`config.mk`:
```
export PLATFORM = ihp-sg13g2
export DESIGN_NAME = imm_gen_pipe
export DESIGN_NICKNAME = d
export VERILOG_FILES = /design/src/rtl/imm_gen_pipe.sv
export SDC_FILE = /design/constraint.sdc
export NUM_CORES = 1
export LEC_CHECK = 0
export BUFFER_PORTS_ARGS = -buffer_cell sg13g2_buf_2
export CAP_MARGIN = 20
export CORE_MARGIN = 25
export CORE_UTILIZATION = 50
export DETAILED_ROUTE_END_ITERATION = 12
export HOLD_SLACK_MARGIN = 0.1
export PLACE_DENSITY = 0.79
export SYNTH_ARGS = -nofsm -noshare
export SYNTH_HDL_FRONTEND = slang
export SYNTH_SLANG_ARGS = --single-unit
```
`constraint.sdc`:
```
create_clock -name clk_i -period 1.7 [get_ports clk_i]
set_clock_uncertainty 0.05 [all_clocks]
set_input_delay 0.34 -clock clk_i [delete_from_list [all_inputs] [get_ports clk_i]]
set_output_delay 0.34 -clock clk_i [all_outputs]
set_load 0.01 [all_outputs]
```
`src/rtl/imm_gen_pipe.sv`:
```
// RISC-V immediate generator behind a registered valid/ready stage with a one-entry skid buffer.
// Define IMM_GEN_CSR_ZIMM_EN to decode CSR zero-extended immediates (fmt 7).
module imm_gen_pipe #(
    parameter int unsigned XLEN  = 32,
    parameter int unsigned TAG_W = 5
) (
    input  logic             clk_i,
    input  logic             rst_i,
    input  logic             flush_i,
    input  logic             in_valid_i,
    output logic             in_ready_o,
    input  logic [31:0]      instr_i,
    input  logic [TAG_W-1:0] tag_i,
    output logic             out_valid_o,
    input  logic             out_ready_i,
    output logic [XLEN-1:0]  imm_o,
    output logic [2:0]       fmt_o,
    output logic [TAG_W-1:0] tag_o
);

    typedef enum logic [2:0] {
        FmtNone  = 3'd0,
        FmtI     = 3'd1,
        FmtS     = 3'd2,
        FmtB     = 3'd3,
        FmtU     = 3'd4,
        FmtJ     = 3'd5,
        FmtShamt = 3'd6,
        FmtCsrz  = 3'd7
    } fmt_e;

    typedef struct packed {
        logic             valid;
        logic [XLEN-1:0]  imm;
        logic [2:0]       fmt;
        logic [TAG_W-1:0] tag;
    } entry_t;

    entry_t     m_q, m_d, s_q, s_d, dec;
    logic [6:0] opcode;
    logic [2:0] funct3;
    logic       pop, push;

    assign opcode = instr_i[6:0];
    assign funct3 = instr_i[14:12];

    always_comb begin
        dec.valid = 1'b1;
        dec.tag   = tag_i;
        dec.fmt   = FmtNone;
        dec.imm   = '0;
        case (opcode)
            7'b0000011, 7'b1100111: begin
                dec.fmt = FmtI;
                dec.imm = XLEN'($signed(instr_i[31:20]));
            end
            7'b0010011: begin
                if (funct3 == 3'b001 || funct3 == 3'b101) begin
                    // funct7/funct6 sit above the shift amount and must not leak in
                    dec.fmt      = FmtShamt;
                    dec.imm[4:0] = instr_i[24:20];
                    if (XLEN == 64) dec.imm[5] = instr_i[25];
                end else begin
                    dec.fmt = FmtI;
                    dec.imm = XLEN'($signed(instr_i[31:20]));
                end
            end
            7'b0100011: begin
                dec.fmt = FmtS;
                dec.imm = XLEN'($signed({instr_i[31:25], instr_i[11:7]}));
            end
            7'b1100011: begin
                dec.fmt = FmtB;
                dec.imm = XLEN'($signed({instr_i[31], instr_i[7], instr_i[30:25],
                                         instr_i[11:8], 1'b0}));
            end
            7'b0110111, 7'b0010111: begin
                dec.fmt = FmtU;
                dec.imm = XLEN'($signed({instr_i[31:12], 12'b0}));
            end
            7'b1101111: begin
                dec.fmt = FmtJ;
                dec.imm = XLEN'($signed({instr_i[31], instr_i[19:12], instr_i[20],
                                         instr_i[30:21], 1'b0}));
            end
            7'b1110011: begin
`ifdef IMM_GEN_CSR_ZIMM_EN
                case (funct3)
                    3'b101, 3'b110, 3'b111: begin
                        dec.fmt = FmtCsrz;
                        dec.imm = XLEN'(instr_i[19:15]);
                    end
                    3'b001, 3'b010, 3'b011: begin
                        dec.fmt = FmtI;
                        dec.imm = XLEN'($signed(instr_i[31:20]));
                    end
                    default: begin
                        dec.fmt = FmtNone;
                        dec.imm = '0;
                    end
                endcase
`else
                dec.fmt = FmtI;
                dec.imm = XLEN'($signed(instr_i[31:20]));
`endif
            end
            default: begin
                dec.fmt = FmtNone;
                dec.imm = '0;
            end
        endcase
    end

    assign in_ready_o = ~s_q.valid;
    assign pop        = m_q.valid & out_ready_i;
    assign push       = in_valid_i & ~s_q.valid;

    always_comb begin
        m_d = m_q;
        s_d = s_q;
        if (flush_i) begin
            // data fields hold; only the valid bits drop
            m_d.valid = 1'b0;
            s_d.valid = 1'b0;
        end else if (!m_q.valid || pop) begin
            if (s_q.valid) begin
                m_d       = s_q;
                s_d.valid = 1'b0;
            end else if (push) begin
                m_d = dec;
            end else begin
                m_d.valid = 1'b0;
            end
        end else if (push) begin
            s_d = dec;
        end
    end

    always_ff @(posedge clk_i) begin
        if (rst_i) begin
            m_q <= '0;
            s_q <= '0;
        end else begin
            m_q <= m_d;
            s_q <= s_d;
        end
    end

    assign out_valid_o = m_q.valid;
    assign imm_o       = m_q.imm;
    assign fmt_o       = m_q.fmt;
    assign tag_o       = m_q.tag;

endmodule
```
==> results of run 1 <==
cell type report:
class                   instances  area [sq um]
clock buffers                  17           392
clock inverters                14          76.2
inverters                      14          76.2
fillers                       800          5580
repair buffers                128          1110
multi-input cells             326          3200
flip-flops and latches         82          4020
tie cells                      82           595
cells by family after synthesis:
group | Yosys count | synth area share [%]
buffers and inverters | 57 | 7.33
other | 1 | 0.0931
and+or+nand+nor | 158 | 17.8
AOI/OAI and AO/OA | 162 | 21.8
DFF | 82 | 51.6
muxes | 6 | 1.40
power groups by stage:
| stage | combinational (mW) | sequential (mW) | clock (mW) |
|---|---|---|---|
| after floorplan | 0.167 | 2.73 | 0 |
| after global placement | 0.281 | 2.72 | 0 |
| after detailed placement | 0.288 | 2.73 | 0 |
| after CTS | 0.290 | 2.70 | 1.28 |
| after global routing | 0.328 | 2.70 | 1.36 |
| final | 0.293 | 2.70 | 1.27 |
worst paths after layout:
path,from,to,slack [ns]
hold / removal,tag_i[2],s_q[2]$_SDFFE_PP0P_,0.14
setup reg to reg,s_q[40]$_SDFFE_PP0P_,imm_o[2]$_SDFFE_PP0P_,0.31
hold reg to reg,imm_o[8]$_SDFFE_PP0P_,imm_o[8]$_SDFFE_PP0P_,0.24
setup / recovery,s_q[40]$_SDFFE_PP0P_,in_ready_o,0.24
layout by cell type, fill, tap and decap left out, types with 5 or more instances in the layout:
| cell type | n |
|---|---|
| a21o_1 | 17 |
| o21ai_1 | 60 |
| nand4_1 | 5 |
| inv_1 | 28 |
| nand2_1 | 60 |
| nor2_1 | 20 |
| dfrbpq_1 | 82 |
| and2_1 | 17 |
| nand3_1 | 16 |
| a221oi_1 | 29 |
| buf_2 | 89 |
| nor3_1 | 13 |
| tiehi | 82 |
| buf_1 | 38 |
| a21oi_1 | 49 |
| a22oi_1 | 7 |
| buf_8 | 17 |
| mux2_1 | 6 |
through the flow:
stage	hold slack, ns	util, %	setup slack, ns	instance area [sq um]	instances
floorplan	0.217	-	0.373	8380	547
global route	0.115	62.9	0.136	9460	663
detailed placement	0.231	59.8	0.103	8990	632
finish	0.136	62.9	0.245	9460	663
global placement	0.228	59.8	0.184	8990	632
CTS	0.122	62.9	0.228	9460	663
layer usage:
layer / up-vias / track usage, % / share of wire, %
Metal1: 2027 / - / -
Metal2: 1846 / 19.8 / 52
Metal3: 125 / 12.3 / 45
Metal4: 0 / 0.0724 / 3.1
Metal5: - / 0 / 0
state kept, by name, indices dropped and copies added, names as in the netlist:
register     flops
tag_o            5
s_q             41
fmt_o            3
out_valid_o      1
imm_o           32
worst reg2reg max path, stage by stage (launching register included):
cell	delay [ns]
dfrbpq_1	0.26
nor2_1	0.13
nor3_1	0.17
buf_1	0.19
buf_2	0.17
nand4_1	0.14
and2_1	0.11
o21ai_1	0.04
==> results by group, run 1 <==
Status
  • Status: finished, violations left
  • Violated checks: fanout limit

Clock network
  • Max Root-Sink Buffers: 2
  • Resized Gates After CTS: 0
  • CTS tree: done
  • Post-CTS setup buffers: 0
  • Total clock sinks: 82
  • CTS H-tree depth: 4
  • Root buf cell: buf_4
  • TritonCTS buffer count: 17
  • Hold_buf cts: 0
  • Clk slew on worst S/H paths: around 0.03 ns
  • Later-pin clock latency in the skew report: between 0.3 and 0.4 ns

Worst setup path
  • CP delay by family, top: buffers and inverters
  • Worst path cell trace: inv_1 -> buf_2 -> buf_2
  • Critical Path Fanout Max: 8
  • Crit path capture type: output port
  • Slowest cell on the critical path: dfrbpq_1
  • WP data arrival: around 1.1 ns
  • R2R depth: 7
  • CP Data Required Time: between 1 and 1.5 ns
  • CP Buf/Inv Count: 3
  • Crit path depth: 3
  • Most numerous cell on the critical path: buf_2
  • Startpoint Class: flip-flop
  • Setup Crit Path Kind: flip-flop to output port
  • Max incr delay on CP: 0.24 ns

Floorplan
  • DIE HEIGHT: 175 microns
  • I/O pin total: 84
  • Die area: 30600 sq um
  • Row count: 32
  • N_taps: 0
  • Core ar.: 15000 sq um
  • Initial Utilization: just over 50%
  • DIE WIDTH: ~170 microns

Placed design
  • Final GP Congestion: between 0.5 and 0.6
  • Buffers on Ports: 83
  • DP HPWL: ~14 mm

Global route
  • Initial antenna violation count: 0
  • Tot GR Track Use: between 7 and 8%
  • First-pass GRT wire length: 27.7 mm
  • Gr ovfl total: 0
  • Largest net degree at the start of global routing: 17
  • Vias in the first global route: ~4000

Detailed routing
  • Final ANT Viol Nets: 0
  • Routed len/inst: between 20 and 30 microns
  • Initial DRC count: 278
  • DRT Pass-1 Iters: 4
  • WL Metal2: 9.34 mm
  • DR DRC count: 0
  • Via count: 3998
  • Routed length on Metal4: between 500 and 600 microns
  • Routed WL: between 15 and 20 mm
  • DR WL Metal3: 7.93 mm
  • Vias/cell: 6.03

Pwr
  • Clock power share: roughly 30%
  • Power per cell area: about 450 nW/um^2
  • Final Power: approximately 4.3 mW
  • P_int: 3.52 mW
  • Sequential share of power: about 63%
  • VDD IR max: 18.2 mV
  • Switching Share: between 10% and 20%
  • Switch Pwr: 738 uW
  • Power share of the combinational group: 6.9%
  • Pleak: between 300 and 400 nW

Synthesis
  • Sequential area share after synthesis: about half
  • Synth area leader: dfrbpq_1
  • Yosys cell types: 34
  • Top_reg_cell synth: dfrbpq_1
  • Synthesized area per cell: 16.7 sq um
  • Warnings, synthesis: 1
  • Area contributors post-synth: dfrbpq_1 (52%), o21ai_1 (7.0%), a21oi_1 (5.7%)
  • Syn Inst Count: between 400 and 500
  • Top-count cell post-synth: dfrbpq_1
  • #FFs+latches synth: ~80
  • Mapped Area: 7790 sq um
  • Share of the synthesized area in the top cell type: approximately half
  • Leading cell types by count after synthesis: dfrbpq_1 (82), nand2_1 (60), o21ai_1 (60)

Timing
  • Final hold vios: 0
  • Finish-stage setup viols: 0
  • Number of max-fanout violations in the final report: 1
  • Least-Margin Pin Slew: roughly 0.36 ns
  • Final period util: between 80% and 90%
  • Setup TNS: 0 ns
  • Period minus WS final: 1.46 ns
  • RSZ-0062 raised after global routing: no
  • Max transition margin: 85.8%
  • Max-slew violation count: 0
  • FMAX: roughly 0.69 GHz

Layout
  • Inserted Diodes: 0
  • Layout cell share with drive strength beyond 1: ~17%
  • Synth-to-Final Area Change: 21.4%
  • Final Net Count: 693

Worst hold path
  • Hold Path Cell Cnt: 3
  • Hold crit path type: input pin to flip-flop

Job
  • Maxcap violations: 0
(Power assumes the default switching activity.)
==> run 2, diff against run 1 <==
==> constraint.sdc (replaced) <==
create_clock -name clk_i -period 1.4 [get_ports clk_i]
set_clock_uncertainty 0.05 [all_clocks]
set_input_delay 0.28 -clock clk_i [delete_from_list [all_inputs] [get_ports clk_i]]
set_output_delay 0.28 -clock clk_i [all_outputs]
set_load 0.01 [all_outputs]
==> results by group, run 2 (synthesis gave the netlist of run 1 again) <==
Worst setup path
  • R2r endpoint: imm_o[24]$_SDFFE_PP0P_
  • Setup Crit Path Kind: input pin to flip-flop
  • Crit path capture type: flip-flop
  • WP data arrival: 1.47 ns (+0.40 ns)
  • CP Data Required Time: 1.54 ns (+0.23 ns)
  • R2R Path Start: s_q[40]$_SDFFE_PP0P_
  • R2R depth: 6 (-1)
  • R2r setup slk: 0.10 ns (-0.21 ns)
  • Startpoint Class: input pin
  • Critical Path Fanout Max: 8 (unchanged)

Timing
  • Final period util: 94.7%
  • FMAX: 0.754 GHz
  • Max transition margin: 89.6% (+3.8 points)
  • Setup TNS: 0 ns (unchanged)
  • Final hold vios: 0 (unchanged)
  • Hold Slack: 0.118 ns (-0.0177 ns)
  • Finish-stage setup viols: 0 (unchanged)
  • Max-slew violation count: 0 (unchanged)
  • Number of max-fanout violations in the final report: 1 (unchanged)
  • Period minus WS final: between 1 and 1.5 ns
  • Post-route worst setup slack: 0.0736 ns (-0.171 ns)
  • RSZ-0062 raised after global routing: no
  • Least-Margin Pin Slew: 0.260 ns (-0.0949 ns)

Clock network
  • TritonCTS buffer count: 17 (unchanged)
  • Root buf cell: buf_4
  • CTS H-tree depth: 4 (unchanged)
  • Later-pin clock latency in the skew report: 0.33 ns (about the same)
  • Max Root-Sink Buffers: 2 (unchanged)
  • CTS tree: done
  • Clk slew on worst S/H paths: 0.04 ns (about the same)
  • Total clock sinks: 82 (unchanged)

Placed design
  • DP Cell Count: 646 (+2.2%)
  • DP HPWL: 13.9 mm (-0.52%)
  • Placed inst area: 9180 sq um (+2.1%)
  • Final GP Congestion: 0.522 (-0.42%)
  • Buffers on Ports: 83 (unchanged)
  • Dpl ws: -0.0218 ns (-0.125 ns)

Floorplan
  • Initial Utilization: 51.8% (unchanged)
  • I/O pin total: 84 (unchanged)
  • Die area: 30600 sq um (unchanged)
  • Core ar.: 15000 sq um (unchanged)
  • N_taps: 0 (unchanged)
  • Row count: 32 (unchanged)
  • DIE WIDTH: 175 microns (unchanged)
  • DIE HEIGHT: 175 microns (unchanged)

Detailed routing
  • Routed WL: 17.8 mm (-0.23%)
  • Vias/cell: 5.81 (-3.7%)
  • Initial DRC count: 278 (unchanged)
  • Final ANT Viol Nets: 0 (unchanged)
  • Via count: 4049 (+1.3%)
  • Routed len/inst: 25.5 microns (-5.1%)
  • DR DRC count: 0 (unchanged)
  • DRT Pass-1 Iters: 4 (unchanged)

Layout
  • Top reg by flops: s_q
  • Max reg flops: 41 (unchanged)
  • Fin area: 9960 sq um (+5.3%)
  • Final core occ: 66.3% (+3.4 points)
  • Commonest non-fill, non-tap cell in the layout: buf_2
  • Synth-to-Final Area Change: 27.9%
  • Fin cells: 697 (+5.1%)
  • Commonest non-fill, non-tap cells in the layout: buf_2 (99), tiehi (82), dfrbpq_1 (81)
  • Inserted Diodes: 0 (unchanged)
  • Final Net Count: 727 (+4.9%)
  • Layout cell share with drive strength beyond 1: 19.4% (+1.9 points)

Pwr
  • Clock power share: 29.5% (-0.3 points)
  • Switch Pwr: 903 uW (+22%)
  • VDD IR max: 16.7 mV (-8.1%)
  • Switching Share: 17.3% (-0.035 points)
  • P_int: 4.32 mW (+23%)
  • Sequential share of power: 62.7% (-0.6 points)
  • Pleak: 368 nW (-5.6%)
  • Power share of the combinational group: 7.8% (+0.9 points)
  • Final Power: 5.22 mW (+23%)
  • Power per cell area: 524 nW/um^2 (+16%)

Global route
  • Initial antenna violation count: 0 (unchanged)
  • Largest net degree at the start of global routing: 17 (unchanged)
  • First-pass GRT wire length: 27.5 mm (-0.75%)
  • Vias in the first global route: 4172 (+2.7%)
  • Gr ovfl total: 0 (unchanged)
  • Tot GR Track Use: 7.80% (-0.048 points)

Job
  • Maxcap violations: 0 (unchanged)

Worst hold path
  • Min-Delay Endpoint: s_q[39]$_SDFFE_PP0P_
  • Hold crit path type: input pin to flip-flop
  • Hold_sp: instr_i[31]
  • Hold Path Cell Cnt: 3 (unchanged)

Status
  • Status: finished, violations left
  • Violated checks: fanout limit
run 2: changes by cell type in the layout (fill, tap and decap cells not counted), sizes merged:
cell and delta:
buf +17, dlygate4sd3 +17
run 2: timing repair:
item / 4_1_cts / 5_1_grt
setup buffers: 0 / 3
endpoints found under the hold margin: 20 / 3
hold buffers: 14 / 3
resized for setup: 3 / 2
pin swaps: 0 / 3
setup endpoints to repair: 1 / 14
run 2: worst max-delay path: stages:
cell           delay, ns
dlygate4sd3_1       0.36
buf_2               0.09
nand2b_1            0.07
buf_1               0.09
a21o_1              0.11
nor2b_1             0.15
nor3_2              0.07
buf_8               0.09
a221oi_1            0.15
run 2: worst max-delay path by stage:
stage,from,to,slack (ns),depth (start not counted)
2_1_floorplan,instr_i[5],imm_o[19]$_SDFFE_PP0P_,0.13,8
3_3_place_gp,instr_i[13],imm_o[25]$_SDFFE_PP0P_,0.03,7
3_5_place_dp,instr_i[2],imm_o[13]$_SDFFE_PP0P_,-0.02,7
4_1_cts,s_q[40]$_SDFFE_PP0P_,in_ready_o,0.007,4
5_1_grt,instr_i[12],imm_o[15]$_SDFFE_PP0P_,0.01,9
6_report,instr_i[12],imm_o[13]$_SDFFE_PP0P_,0.07,9
run 2: power by group through the flow:
stage          logic, mW  registers [mW]  clock network, mW
2_1_floorplan      0.203            3.32                  0
3_3_place_gp       0.363            3.31                  0
3_5_place_dp       0.371            3.31                  0
4_1_cts            0.396            3.27               1.58
5_1_grt            0.451            3.28               1.67
6_report           0.406            3.27               1.54
run 2: area by class of cell:
| type | count | area (sq um) |
|---|---|---|
| fillers | 787 | 5070 |
| flip-flops and latches | 82 | 4020 |
| multi-input cells | 326 | 3200 |
| repair buffers | 162 | 1600 |
| tie cells | 82 | 595 |
| clock buffers | 17 | 392 |
| inverters | 14 | 81.6 |
| clock inverters | 14 | 76.2 |
run 2: per-layer routing:
layer | routed length [microns] | vias up | track usage [%]
Metal2 | 9190 | 1803 | 19.8
Metal4 | 773 | 4 | 0.145
Metal5 | 32 | - | 0
Metal1 | - | 2097 | -
Metal3 | 7780 | 145 | 12.1
==> run 3, diff against run 2 <==
--- a/config.mk
+++ b/config.mk
@@ -11,7 +11,7 @@
 export CORE_UTILIZATION = 50
 export DETAILED_ROUTE_END_ITERATION = 12
 export HOLD_SLACK_MARGIN = 0.1
-export PLACE_DENSITY = 0.79
+export PLACE_DENSITY = 0.82
 export SYNTH_ARGS = -nofsm -noshare
 export SYNTH_HDL_FRONTEND = slang
 export SYNTH_SLANG_ARGS = --single-unit
==> constraint.sdc (replaced) <==
create_clock -name clk_i -period 1.1 [get_ports clk_i]
set_clock_uncertainty 0.05 [all_clocks]
set_input_delay 0.22 -clock clk_i [delete_from_list [all_inputs] [get_ports clk_i]]
set_output_delay 0.22 -clock clk_i [all_outputs]
set_load 0.1 [all_outputs]
==> results by group, run 3 (synthesis gave the netlist of run 1 again) <==
Clock network
  • Later-pin clock latency in the skew report: 0.34 ns (about the same)
  • Clk slew on worst S/H paths: 0.04 ns (about the same)
  • Root buf cell: buf_4
  • Total clock sinks: 82 (unchanged)
  • CTS H-tree depth: 4 (unchanged)
  • CTS tree: done
  • TritonCTS buffer count: 17 (unchanged)
  • Max Root-Sink Buffers: 2 (unchanged)

Detailed routing
  • DR DRC count: 0 (unchanged)
  • Vias/cell: 6.10 (+4.9%)
  • Final ANT Viol Nets: 0 (unchanged)
  • Routed WL: 21.2 mm (+19%)
  • Initial DRC count: 412 (+48%)
  • Via count: 4730 (+17%)
  • Routed len/inst: 27.4 microns (+7.3%)
  • DRT Pass-1 Iters: 5 (+1)

Timing
  • Final period util: 106%
  • Setup TNS: -1.18 ns (-1.18 ns)
  • Period minus WS final: approximately 1.2 ns
  • RSZ-0062 raised after global routing: yes
  • FMAX: ~0.86 GHz
  • Number of max-fanout violations in the final report: 1 (unchanged)
  • Max-slew violation count: 0 (unchanged)
  • Hold Slack: 0.119 ns (+0.000697 ns)
  • Final hold vios: 0 (unchanged)
  • Least-Margin Pin Slew: 0.235 ns (-0.0247 ns)
  • Post-route worst setup slack: -0.0687 ns (-0.142 ns)
  • Finish-stage setup viols: 50 (+50)
  • Max transition margin: 90.6% (+0.98 points)

Layout
  • Max reg flops: 41 (unchanged)
  • Fin area: 11500 sq um (+15%)
  • Layout cell share with drive strength beyond 1: 28.1% (+8.7 points)
  • Inserted Diodes: 0 (unchanged)
  • Synth-to-Final Area Change: 47.0%
  • Storage cell area: 4020 sq um (about the same)
  • Area of the multi-input gates: 3430 sq um (+7.4%)
  • Commonest non-fill, non-tap cell in the layout: buf_2
  • Final Net Count: 806 (+11%)
  • Commonest non-fill, non-tap cells in the layout: buf_2 (94), tiehi (82), dfrbpq_1 (80)
  • Top reg by flops: s_q
  • Fillers: 583 (-26%)

Worst setup path
  • CP delay by family, top: simple AND/OR/NAND/NOR gates
  • WP data arrival: 1.33 ns (-0.14 ns)
  • R2R Path Start: s_q[40]$_SDFFE_PP0P_
  • Critical Path Fanout Max: 5 (-3)
  • CP Data Required Time: 1.26 ns (-0.28 ns)
  • Crit path launch: s_q[40]$_SDFFE_PP0P_
  • CP Buf/Inv Count: 2 (-2)
  • Setup Crit Path Kind: flip-flop to flip-flop
  • Slowest cell on the critical path: dfrbpq_2
  • Worst path cell trace: nand2b_2 -> nor3_2 -> buf_8 -> buf_4 -> o21ai_1 -> a21oi_2
  • Max incr delay on CP: 0.22 ns (-0.14 ns)
  • Crit path capture type: flip-flop
  • Startpoint Class: flip-flop

Global route
  • Largest net degree at the start of global routing: 17 (unchanged)
  • Gr ovfl total: 0 (unchanged)
  • Tot GR Track Use: 8.88% (+1.1 points)
  • Vias in the first global route: 4656 (+12%)
  • Initial antenna violation count: 0 (unchanged)
  • First-pass GRT wire length: 31.2 mm (+14%)

Placed design
  • DP HPWL: 14.9 mm (+6.9%)
  • Final GP Congestion: 0.540 (+3.4%)
  • Buffers on Ports: 83 (unchanged)
  • Placed inst area: 9900 sq um (+7.9%)

Floorplan
  • Core ar.: 15000 sq um (unchanged)
  • DIE WIDTH: 175 microns (unchanged)
  • DIE HEIGHT: 175 microns (unchanged)
  • I/O pin total: 84 (unchanged)
  • Initial Utilization: 51.8% (unchanged)
  • Die area: 30600 sq um (unchanged)
  • Row count: 32 (unchanged)
  • N_taps: 0 (unchanged)

Status
  • Violated checks: fanout limit, setup timing
  • Status: finished, violations left

Pwr
  • VDD IR max: 14.9 mV (-11%)
  • Power per cell area: 616 nW/um^2 (+18%)
  • Pleak: 327 nW (-11%)

Worst hold path
  • Hold_sp: instr_i[12]
  • Hold crit path type: input pin to flip-flop

Job
  • Maxcap violations: 0 (unchanged)
## run 3: power breakdown
group	switching (mW)	internal (mW)
clock	0.827	1.13
sequential	0.0340	4.14
combinational	0.589	0.326
## run 3: path summary, 6_finish.rpt
check                           end  slack (ns)  cells past startpoint
max            s_q[29]$_SDFFE_PP0P_       -0.07                      6
min          imm_o[12]$_SDFFE_PP0P_        0.12                      4
max reg2reg    s_q[29]$_SDFFE_PP0P_       -0.07                      6
min reg2reg   imm_o[9]$_SDFFE_PP0P_        0.24                      2
## run 3: timing repair
action / 4_1_cts / 5_1_grt
hold buffers: 28 / 0
resized for setup: 16 / 69
setup buffers: 9 / 8
pin swaps: 4 / 31
cloned: 0 / 0
setup endpoints to repair: 45 / 82
hold endpoints to repair: 50 / 0
## run 3: per-stage QoR
stage	cells	util (%)	total power [mW]	setup WS [ns]
after floorplan	547	-	4.76	-0.0832
after global placement	702	65.8	4.97	-0.191
after detailed placement	702	65.8	4.99	-0.230
after CTS	770	73.2	7.01	-0.0180
after global routing	776	76.2	7.27	-0.111
final	776	76.2	7.05	-0.0687
## run 3: layout make-up
cell class | count | area share (%)
flip-flops and latches | 82 | 35.1
repair buffers | 241 | 24.9
multi-input cells | 326 | 30.0
clock buffers | 17 | 3.42
tie cells | 82 | 5.20
inverters | 14 | 0.776
clock inverters | 14 | 0.665
## run 3: worst reg2reg max path, stage by stage, from the launching register on
cell and delay (ns):
dfrbpq_2 0.22, nand2b_2 0.15, nor3_2 0.18, buf_8 0.14, buf_4 0.11, o21ai_1 0.11, a21oi_2 0.08
## run 3: metal layers
metal	wire (microns)	global-route usage [%]	up-vias
Metal1	-	-	2257
Metal2	10900	22.6	2208
Metal3	8630	13.3	259
Metal4	1670	0.709	6
Metal5	28	0	-
